==> config.mk <==
export PLATFORM = ihp-sg13g2
export DESIGN_NAME = divider_sequencer
export DESIGN_NICKNAME = d
export VERILOG_FILES = /design/src/rtl/divider_sequencer.sv
export SDC_FILE = /design/constraint.sdc
export NUM_CORES = 1
export LEC_CHECK = 0
export BUFFER_PORTS_ARGS = -buffer_cell sg13g2_buf_2
export CAP_MARGIN = 20
export CORE_MARGIN = 18
export CORE_UTILIZATION = 35
export DETAILED_ROUTE_END_ITERATION = 6
export GPL_TIMING_DRIVEN = 0
export REMOVE_ABC_BUFFERS = 1
export SKIP_LAST_GASP = 1
export SYNTH_ARGS = -nofsm -noshare
export SYNTH_HDL_FRONTEND = slang
export SYNTH_SLANG_ARGS = --single-unit
==> constraint.sdc <==
create_clock -name clk -period 1.8 [get_ports clk]
set_clock_uncertainty 0.1 [all_clocks]
set_input_delay 0 -clock clk [delete_from_list [all_inputs] [get_ports clk]]
set_output_delay 0 -clock clk [all_outputs]
set_load 0.05 [all_outputs]
==> src/rtl/divider_sequencer.sv <==
// Iterative non-restoring unsigned divider: one quotient bit per clock through a
// single WIDTH+1-bit row of controlled add/subtract cells.
`timescale 1ns/1ps

// One controlled add/subtract cell: diag=1 subtracts b, diag=0 adds b.
module divider_cas_cell (
    input  logic a,
    input  logic b,
    input  logic diag,
    input  logic cin,
    output logic s,
    output logic cout
);
    logic bx;

    // Invert b when subtracting; the row's carry-in supplies the +1.
    always_comb begin
        bx   = b ^ diag;
        s    = a ^ bx ^ cin;
        cout = (a & bx) | (a & cin) | (bx & cin);
    end
endmodule

module divider_sequencer #(
    parameter int WIDTH = 8
) (
    input  logic             clk,
    input  logic             rst_n,
    input  logic             start,
    input  logic [WIDTH-1:0] dividend,
    input  logic [WIDTH-1:0] divisor,
    output logic             ready,
    output logic             busy,
    output logic             done,
    output logic [WIDTH-1:0] quotient,
    output logic [WIDTH-1:0] remainder,
    output logic             div_by_zero
);
    localparam int CW = $clog2(WIDTH + 1);

    localparam logic [1:0] S_IDLE    = 2'd0;
    localparam logic [1:0] S_ITER    = 2'd1;
    localparam logic [1:0] S_CORRECT = 2'd2;
    localparam logic [1:0] S_DONE    = 2'd3;

    // Operands presented to the shared add/subtract row.
    typedef struct packed {
        logic [WIDTH:0] a;
        logic [WIDTH:0] b;
        logic           diag;
    } row_req_t;

    logic [1:0]       state;
    logic [WIDTH:0]   p;      // signed partial remainder
    logic [WIDTH-1:0] q;      // dividend shifting out, quotient shifting in
    logic [WIDTH-1:0] d;
    logic [CW-1:0]    cnt;

    row_req_t         row_req;
    logic [WIDTH:0]   row_sum;
    logic [WIDTH:0]   carry;

    // Row operands: shifted {P,Q} while iterating, plain P for the final fix-up add.
    always_comb begin
        row_req      = '0;
        row_req.a    = (state == S_ITER) ? {p[WIDTH-1:0], q[WIDTH-1]} : p;
        row_req.b    = {1'b0, d};
        row_req.diag = (state == S_ITER) && !p[WIDTH];
    end

    assign carry[0] = row_req.diag;

    // Ripple row; the MSB carry-out is discarded so the top bit is sum-only.
    for (genvar gi = 0; gi <= WIDTH; gi++) begin : g_row
        if (gi < WIDTH) begin : g_cell
            divider_cas_cell u_cell (
                .a    (row_req.a[gi]),
                .b    (row_req.b[gi]),
                .diag (row_req.diag),
                .cin  (carry[gi]),
                .s    (row_sum[gi]),
                .cout (carry[gi+1])
            );
        end else begin : g_msb
            assign row_sum[gi] = row_req.a[gi] ^ row_req.b[gi] ^ row_req.diag ^ carry[gi];
        end
    end

    assign ready = (state == S_IDLE);
    assign busy  = (state == S_ITER) || (state == S_CORRECT);
    assign done  = (state == S_DONE);

    // Sequencer and datapath registers; results only move on entry to DONE.
    always_ff @(posedge clk or negedge rst_n) begin
        if (!rst_n) begin
            state       <= S_IDLE;
            p           <= '0;
            q           <= '0;
            d           <= '0;
            cnt         <= '0;
            quotient    <= '0;
            remainder   <= '0;
            div_by_zero <= 1'b0;
        end else begin
            case (state)
                S_IDLE: begin
                    if (start) begin
                        if (divisor == '0) begin
                            quotient    <= '1;
                            remainder   <= dividend;
                            div_by_zero <= 1'b1;
                            state       <= S_DONE;
                        end else begin
                            p     <= '0;
                            q     <= dividend;
                            d     <= divisor;
                            cnt   <= '0;
                            state <= S_ITER;
                        end
                    end
                end
                S_ITER: begin
                    p   <= row_sum;
                    q   <= {q[WIDTH-2:0], ~row_sum[WIDTH]};
                    cnt <= cnt + 1'b1;
                    if (cnt == CW'(WIDTH - 1))
                        state <= S_CORRECT;
                end
                S_CORRECT: begin
                    if (p[WIDTH])
                        p <= row_sum;
                    quotient    <= q;
                    remainder   <= p[WIDTH] ? row_sum[WIDTH-1:0] : p[WIDTH-1:0];
                    div_by_zero <= 1'b0;
                    state       <= S_DONE;
                end
                S_DONE: begin
                    state <= S_IDLE;
                end
                default: begin
                    state <= S_IDLE;
                end
            endcase
        end
    end
endmodule

; Yosys cells after proc, flatten, opt, wreduce, memory -nomap -nowiden
; Cells that the tools add are included.
[word_totals]
word_cells = 126
out_inout_bits = 20
input_bits = 19
reg_bits = 48
[classes]
addsub = 1
n_mux = 25
n_bitwise = 68
reduce_logical = 14
eq_ne = 9
[ops]
columns = operator, count
row1 = two-way mux 8 bit, 7
row2 = case mux 8 bit (2 select lines), 3
row3 = two-way mux 9 bit, 4
row4 = case mux 9 bit (3 select lines), 1
row5 = bitwise XOR 1 bit, 26
row6 = bitwise AND 1 bit, 24
row7 = OR 1 bit, 16
row8 = AND reduction 3 bit, 4
row9 = zero test 8 bit, 1
row10 = two-way mux 4 bit, 2
row11 = case mux 2 bit (4 select lines), 1
row12 = case mux 4 bit (2 select lines), 1
row13 = two-way mux 2 bit, 3
row14 = "inequality test 2 bit, second input constant", 3
row15 = "adder 4 x 1 -> 4 bit, second input constant", 1
row16 = "equality test 2 bit, second input constant", 2
row17 = "equality test 4 x 3 -> 1 bit, second input constant", 1
row18 = "inequality test 2 x 1 -> 1 bit, second input constant", 2
row19 = AND reduction 4 bit, 1
row20 = nonzero test 2 bit, 2
row21 = nonzero test 3 bit, 1
row22 = "equality test 2 x 1 -> 1 bit, second input constant", 1
row23 = zero test 2 bit, 1
row24 = two-way mux 1 bit, 2
row25 = 6 further kinds, 7

; Logic depth before layout (Yosys ltp)
; Gate-level depths: netlist of the first run.
[depth]
word_depth = 30
depth_mapped = 14
ltp_nobuf = 10

; By module
; Synthesis of the first run repeated with hierarchy kept, for this count alone.
[unflattened]
hier_cells = 302
area_unflattened_um2 = 5170.7
[by_module_without_submodules]
columns = mod, n_inst, cells_each, area_per_inst_um2
row1 = divider_sequencer, 1, 254, 4575.5
row2 = divider_cas_cell, 8, 6, 74.4

; Worst setup path after synthesis of the first run
; No wires, ideal clock.
[synth_path]
path_kind = flip-flop to flip-flop
from = register state[1]
to = register q[0]
period_less_slack_ns = 1.906
path_buffers = 3
setup_ns = 0.123
setup_slack_ns = -0.106
required_ns = 1.577
stages_incl_launch_ff = 14
arrival_ns = 1.682
cell_sequence = dfrbpq_1 > buf_16 > nand2b_1 > buf_4 > a21oi_1 > nor4_1 > a221oi_1 > a221oi_1 > buf_1 > a21oi_1 > o21ai_1 > a21oi_2 > a221oi_1 > o21ai_1
[synth_between]
elab_chain_cells = 30
elab_cells_between_ends = 60
classes_between = eq/ne (3) / mux (2) / bitwise (51) / reduce/logical (4)
[synth_lines]
columns = item, line_no
row1 = from (decl), 53  ; logic [1:0] state;
row2 = from (signal assigned), 96  ; state <= S_IDLE;
row3 = from (signal assigned), 112  ; state <= S_DONE;
row4 = from (signal assigned), 118  ; state <= S_ITER;
row5 = equality test 2 x 1 -> 1 bit, "66, 68, 105"
row6 = logical AND 1 bit, 68  ; row_req.diag = (state == S_ITER) && !p[WIDTH];
row7 = bitwise XOR 1 bit, 18  ; bx = b ^ diag;
row8 = bitwise AND 1 bit, 20  ; cout = (a & bx) | (a & cin) | (bx & cin);
row9 = OR 1 bit (2 in a row), 20
row10 = bitwise AND 1 bit, 20
row11 = OR 1 bit (2 in a row), 20
row12 = bitwise AND 1 bit, 20
row13 = [... 9 more ...], -
row14 = OR 1 bit (2 in a row), 20
row15 = bitwise AND 1 bit, 20
row16 = OR 1 bit (2 in a row), 20
row17 = bitwise AND 1 bit, 20
row18 = OR 1 bit (2 in a row), 20
row19 = bitwise XOR 1 bit, 85  ; assign row_sum[gi] = row_req.a[gi] ^ row_req.b[gi] ^ row_req.diag ^ carry[gi];
row20 = NOT 1 bit, 124  ; q <= {q[WIDTH-2:0], ~row_sum[WIDTH]};
row21 = case mux 8 bit (2 select lines), 105  ; case (state)
row22 = to (signal assigned), 115  ; q <= dividend;
row23 = to (signal assigned), 124
row24 = to (decl), 55  ; logic [WIDTH-1:0] q;
; Several ways; a longest one is shown, not always the timed one.
; A chain may end at the register's enable or synchronous reset.

; Final worst setup path of the first run
[layout_path]
from = register state[0]
to = register p[5]
[layout_between]
elab_chain_cells = 21
elab_cells_between_ends = 45
classes_between = eq/ne (5) / mux (3) / bitwise (33) / reduce/logical (4)
[layout_lines]
columns = item, line_no
row1 = equality test 2 x 1 -> 1 bit, "66, 68, 105"
row2 = logical AND 1 bit, 68
row3 = bitwise XOR 1 bit, 18
row4 = bitwise AND 1 bit, 20
row5 = OR 1 bit (2 in a row), 20
row6 = bitwise AND 1 bit, 20
row7 = OR 1 bit (2 in a row), 20
row8 = bitwise AND 1 bit, 20
row9 = OR 1 bit (2 in a row), 20
row10 = bitwise AND 1 bit, 20
row11 = OR 1 bit (2 in a row), 20
row12 = bitwise AND 1 bit, 20
row13 = OR 1 bit (2 in a row), 20
row14 = bitwise XOR 1 bit, 19  ; s = a ^ bx ^ cin;
row15 = two-way mux 9 bit, 130  ; if (p[WIDTH])
row16 = case mux 9 bit (3 select lines), 105
row17 = to (signal assigned), 123  ; p <= row_sum;
row18 = to (signal assigned), 131  ; p <= row_sum;
row19 = to (decl), 54  ; logic [WIDTH:0] p;
; Several ways; a longest one is shown, not always the timed one. The select of a mux whose other input is x is not followed.

==> results of run 1 <==
## cells by family after synthesis
| group | count (synthesis) | share of synthesized area |
|---|---|---|
| and+or+nand+nor | 177 | 0.250 |
| buffers and inverters | 72 | 0.0916 |
| muxes | 12 | 0.0351 |
| xor gates and xnor gates | 23 | 0.0538 |
| DFF | 48 | 0.379 |
| AOI/OAI and AO/OA | 119 | 0.190 |
## flip-flops by register name, indices dropped and copies added (netlist names)
| name | count |
|---|---|
| state | 2 |
| remainder | 8 |
| quotient | 8 |
| q | 8 |
| cnt | 4 |
| div_by_zero | 1 |
| d | 8 |
| p | 9 |
## per-layer routing
layer	wire length [µm]	vias up	GRT usage
Metal5	0	-	0
Metal4	708	0	0.000957
Metal3	6780	128	0.113
Metal2	7330	1662	0.163
Metal1	-	1802	-
## final cells by class
| cell class | count | area [µm²] |
|---|---|---|
| repair buffers | 139 | 1440 |
| fillers | 1048 | 9560 |
| clock buffers | 9 | 131 |
| inverters | 32 | 174 |
| flip-flops and latches | 48 | 2360 |
| multi-input cells | 331 | 3360 |
## worst paths after layout
path	start	to	slack, ns	depth (start not counted)
max	state[0]	p[5]	-0.45	16
min	rst_n	remainder[0]	0.06	2
max reg2reg	state[0]	p[5]	-0.45	16
min reg2reg	quotient[0]	quotient[0]	0.19	2
max in group asynchronous	rst_n	quotient[5]	1.20	3
min in group clk	divisor[1]	div_by_zero	0.07	6
## cell usage in the layout (no fill, tap or decap)
cell type	n
inv_1	32
nor3_2	5
or3_1	4
a22oi_1	16
a21oi_2	7
nor3_1	8
and4_1	4
and2_1	10
dlygate4sd3_1	17
nor4_1	4
a21oi_1	34
nand4_1	5
nand2b_2	2
nor2b_1	4
o21ai_1	48
buf_4	13
and3_1	2
nor2b_2	1
nor4_2	2
buf_16	1
dfrbpq_1	45
nand2b_1	4
and2_2	1
a21o_1	5
nand3_1	17
dfrbpq_2	3
buf_1	59
mux2_1	12
or4_1	1
xnor2_1	18
buf_8	7
nand3b_1	4
nor2_1	42
or2_1	6
a221oi_1	9
buf_2	51
nand2_1	50
nor2_2	1
xor2_1	5
## stage by stage
step           TNS [ns]  instances  area (µm²)  utilization
4_1_cts           -3.49        547        7240        0.425
2_1_floorplan     -7.97        411        5810            -
3_5_place_dp     -11.59        496        6490        0.381
5_1_grt           -5.25        559        7460        0.438
3_3_place_gp     -23.07        449        6150        0.361
6_report          -3.90        559        7460        0.438
## timing repair
item	CTS	global route
pin swaps	23	25
setup buffers	28	14
resized for setup	27	27
hold endpoints to repair	26	0
endpoints found under the setup margin	15	21
hold buffers	17	0
==> results.yml, run 1 <==
synth:
  synth.ff_latch_count: 48
  synthTopCellsByCount: "50 x nand2_1, 48 x dfrbpq_1, 48 x o21ai_1, 43 x nor2_1, 40 x a21oi_1"
  synth-main-ff-cell: "dfrbpq_1"
  yosysWarnings: 1
  netlist_top_cells_area: "dfrbpq_1 38%, o21ai_1 7.0%, a21oi_1 5.9%, nand2_1 5.9%, nor2_1 5.0%"
  avgSynthCellArea_um2: 13.8
  synth_top_area_cell: "dfrbpq_1"
  syn_area_um2: 6200
  synth.most_common_cell: "nand2_1"
  syn-instance-count: 451
  seq_area_frac_synth: 0.379
  ys_types: 34
  yosysTopAreaCellShare: 0.379
grt:
  grt_pass1_wl_mm: 22.3
  grt_usage: 0.0680
  grt_antenna_before_repair: 0
  grt_pass1_vias: 3500
  grt_overflow: 0
  grt_max_degree: 9
place:
  dp_slack_ns: -1.13
  io_buffer_count: 38
  dpl.hpwl_mm: 10.7
  gp_congestion: 0.481
detailed_routing:
  ant_nets: 0
  route.detailed.drc: 0
  avgRoutedWirePerCell_um: 26.5
  vias_per_cell: 6.43
  drt_iter0_markers: 224
  drt-pass1-iter-count: 4
  route.vias.total: 3592
  routed_wl_mm: 14.8
timing:
  setup_violations: 10
  max_freq_ghz: 0.445
  drv_fanout: 0
  rsz0062_at_grt: "true"
  period_minus_slack_ns: 2.25
  slew_headroom: 0.814
  worst_slew_pin_slew_ns: 0.467
  period_share: 1.25
  fin_ws_ns: -0.448
  final_max_slew_viol_count: 0
  hold_slack_ns: 0.0582
  hold_violations: 0
floorplanning:
  start_util: 0.364
  tap_cells: 0
  die_w_um: 169
  rows: 34
  dieHeight_um: 169
  core_area_um2: 17000
  dieArea_um2: 28600
  io_pins: 39
finish:
  finalNetCount: 580
  drive_gt1_frac: 0.168
  diodes: 0
  area_growth_pct: 20.3
job:
  max_cap_viol_count: 0
critical_path:
  cpPeakStageDelay_ns: 0.23
  startpoint_type: "flip-flop"
  arrival_ns: 2.25
  critical_path_class: "reg -> reg"
  required_ns: 1.80
  critPathBufInv: 6
  worstPathCellList: "nor2b_2 > buf_8 > mux2_1 > nand4_1 > buf_4 > buf_1 > a221oi_1 > o21ai_1 > buf_2 > and3_1 > o21ai_1 > nand4_1 > buf_4 > buf_4 > xnor2_1 > o21ai_1"
  crit_path_top_delay_cell: "a221oi_1"
  path_max_fanout: 8
  cp_top_family: "buffers and inverters"
  critPathCaptureType: "flip-flop"
status:
  violations: "negative setup slack"
  status: "finished, violations left"
cts:
  cts_buffers: 9
  cts_tree: "done"
  clock_path_buffers: 2
  clock_latency_ns: 0.24
  htree_num_levels: 3
  path_clk_slew_ns: 0.05
  cts.sinks: 48
  clock-root-buffer: "buf_4"
min_path:
  hold_class: "in -> async"
Power of run 1 is left out: the tool's default activity adds up to more than one toggle a clock period on the data nets, which glitch-free logic cannot reach.
==> run 2: changes to the inputs <==
--- a/config.mk
+++ b/config.mk
@@ -6,7 +6,6 @@
 export NUM_CORES = 1
 export LEC_CHECK = 0
 export BUFFER_PORTS_ARGS = -buffer_cell sg13g2_buf_2
-export CAP_MARGIN = 20
 export CORE_MARGIN = 18
 export CORE_UTILIZATION = 35
 export DETAILED_ROUTE_END_ITERATION = 6
==> constraint.sdc (replaced) <==
create_clock -name clk -period 2.6 [get_ports clk]
set_clock_uncertainty 0.1 [all_clocks]
set_input_delay 0 -clock clk [delete_from_list [all_inputs] [get_ports clk]]
set_output_delay 0 -clock clk [all_outputs]
set_load 0.05 [all_outputs]
==> run 2 against run 1 <==
Effect of this change:
- the flow now finishes without violations
- setup slack better by 0.63 ns
- via count down 4.2%
- final cell count down 4.3%
- die area is the same
- final area shrank 5.2%
- maximum frequency is 7.1% lower
- sequential share of layout area increased by 1.7 points
- flip-flop and latch count unchanged
- worst hold slack worse by 0.014 ns
- critical path type unchanged
- critical endpoint is now remainder[5]
==> results.yml, run 2 (synthesized netlist as in run 1, its figures left out) <==
place:
  gp_congestion: 0.481
  dpl.hpwl_mm: 10.7
  io_buffer_count: 38
  dp_slack_ns: -0.325
  place_inst: 496
timing:
  final_max_slew_viol_count: 0
  drv_fanout: 0
  period_minus_slack_ns: 2.42
  slew_headroom: 0.825
  max_freq_ghz: 0.413
  worst_slew_pin_slew_ns: 0.438
  fin_ws_ns: 0.179
  period_share: 0.931
  rsz0062_at_grt: "false"
  hold_violations: 0
  setup_violations: 0
grt:
  grt_overflow: 0
  grt_max_degree: 9
  grt_antenna_before_repair: 0
  grt_pass1_vias: 3468
  grt_usage: 0.0659
  grt_pass1_wl_mm: 21.6
floorplanning:
  core_area_um2: 17000
  io_pins: 39
  die_w_um: 169
  tap_cells: 0
  rows: 34
  dieArea_um2: 28600
  start_util: 0.364
  dieHeight_um: 169
cts:
  cts_tree: "done"
  clock_latency_ns: 0.24
  cts_buffers: 9
  path_clk_slew_ns: 0.05
  clock_path_buffers: 2
  clock-root-buffer: "buf_4"
  cts.sinks: 48
  htree_num_levels: 3
detailed_routing:
  drt-pass1-iter-count: 4
  vias_per_cell: 6.43
  route.vias.total: 3440
  routed_wl_mm: 14.1
  drt_iter0_markers: 142
  ant_nets: 0
  route.detailed.drc: 0
  avgRoutedWirePerCell_um: 26.3
finish:
  layout_common_cells: "50 x nand2_1, 48 x o21ai_1, 48 x buf_1, 46 x dfrbpq_1, 44 x buf_2"
  regMostFlops: "p"
  final_cells: 535
  n_fill_cell: 1071
  largest_reg_flops: 9
  diodes: 0
  area_growth_pct: 14.1
  final_util: 0.415
  drive_gt1_frac: 0.127
  final_common_cell: "nand2_1"
  finalNetCount: 556
critical_path:
  reg2reg_depth: 19
  cpPeakStageDelay_ns: 0.22
  r2r_start: "state[0]"
  crit_path_top_delay_cell: "dfrbpq_2"
  critPathBufInv: 9
  startpoint_type: "flip-flop"
  path_max_fanout: 8
  r2r_slack_ns: 0.18
  startpoint: "state[0]"
  arrival_ns: 2.42
  crit_path_end: "remainder[5]"
  critPathCaptureType: "flip-flop"
  cp_top_family: "buffers and inverters"
  worstPathCellList: "buf_8 > nand2b_2 > buf_2 > buf_2 > buf_4 > nand3_1 > nand4_1 > buf_4 > a221oi_1 > a221oi_1 > buf_2 > buf_1 > buf_1 > and2_1 > a22oi_1 > nand4_1 > buf_4 > and4_1 > nor4_2"
  crit_cells: 19
  critical_path_class: "reg -> reg"
  required_ns: 2.60
  worstReg2RegEnd: "remainder[5]"
min_path:
  hold_class: "in -> async"
job:
  max_cap_viol_count: 0
status:
  status: "completed"
==> run 2: cell types whose count changed in the layout (fill, tap and decap cells not counted), moves of 3 or more <==
cell,delta
buf_2,-7
buf_8,-6
a21oi_1,+5
a21oi_2,-5
nor3_2,-3
buf_1,-11
nor3_1,+3
==> run 2: how the worst min path moves through the flow <==
| stage | depth (start not counted) | slack, ns | from | endpoint |
|---|---|---|---|---|
| 6_report | 2 | 0.04 | rst_n | remainder[0] |
| 3_3_place_gp | 2 | 0.10 | divisor[4] | d[4] |
| 4_1_cts | 2 | 0.05 | rst_n | remainder[2] |
| 2_1_floorplan | 0 | -0.003 | rst_n | cnt[0] |
| 3_5_place_dp | 2 | 0.10 | divisor[6] | d[6] |
| 5_1_grt | 2 | 0.05 | rst_n | remainder[0] |
==> run 2: worst reg2reg max path: cells and delay by family (launching register included) <==
family,cells,stage delay (ns)
buffers and inverters,9,0.95
AOI/OAI and AO/OA,3,0.35
and+or+nand+nor,7,0.65
DFF,1,0.22
==> run 2: routing by layer <==
metal   up-vias  track usage  share of wire  routed length [µm]
Metal1     1747            -              -                   -
Metal2     1607        0.157           0.51                7150
Metal3       86        0.110           0.47                6590
Metal4        0      0.00128          0.024                 343
Metal5        -            0              0                   0
==> run 2: timing repair <==
action / CTS / global route
setup endpoints to repair: 9 / 9
pin swaps: 8 / 4
gates resized for setup: 5 / 12
hold endpoints to repair: 26 / 0
setup buffers: 10 / 6
hold buffers: 17 / 0
==> run 2: layout make-up <==
cell class                 instances  area, µm²  area share
sequential                        48       2360       0.333
inverter                          32        174      0.0246
timing repair buffer             115       1120       0.159
multi-input combinational        331       3290       0.466
clock buffer                       9        131      0.0185
==> run 2: through the flow <==
stage          area (µm²)  TNS [ns]  hold slack [ns]
5_1_grt              7070         0           0.0457
3_5_place_dp         6490     -2.09            0.103
4_1_cts              7000         0           0.0466
3_3_place_gp         6150     -6.41            0.101
2_1_floorplan        5810         0         -0.00299
6_report             7070         0           0.0439
Power of run 2 is left out for the same reason.
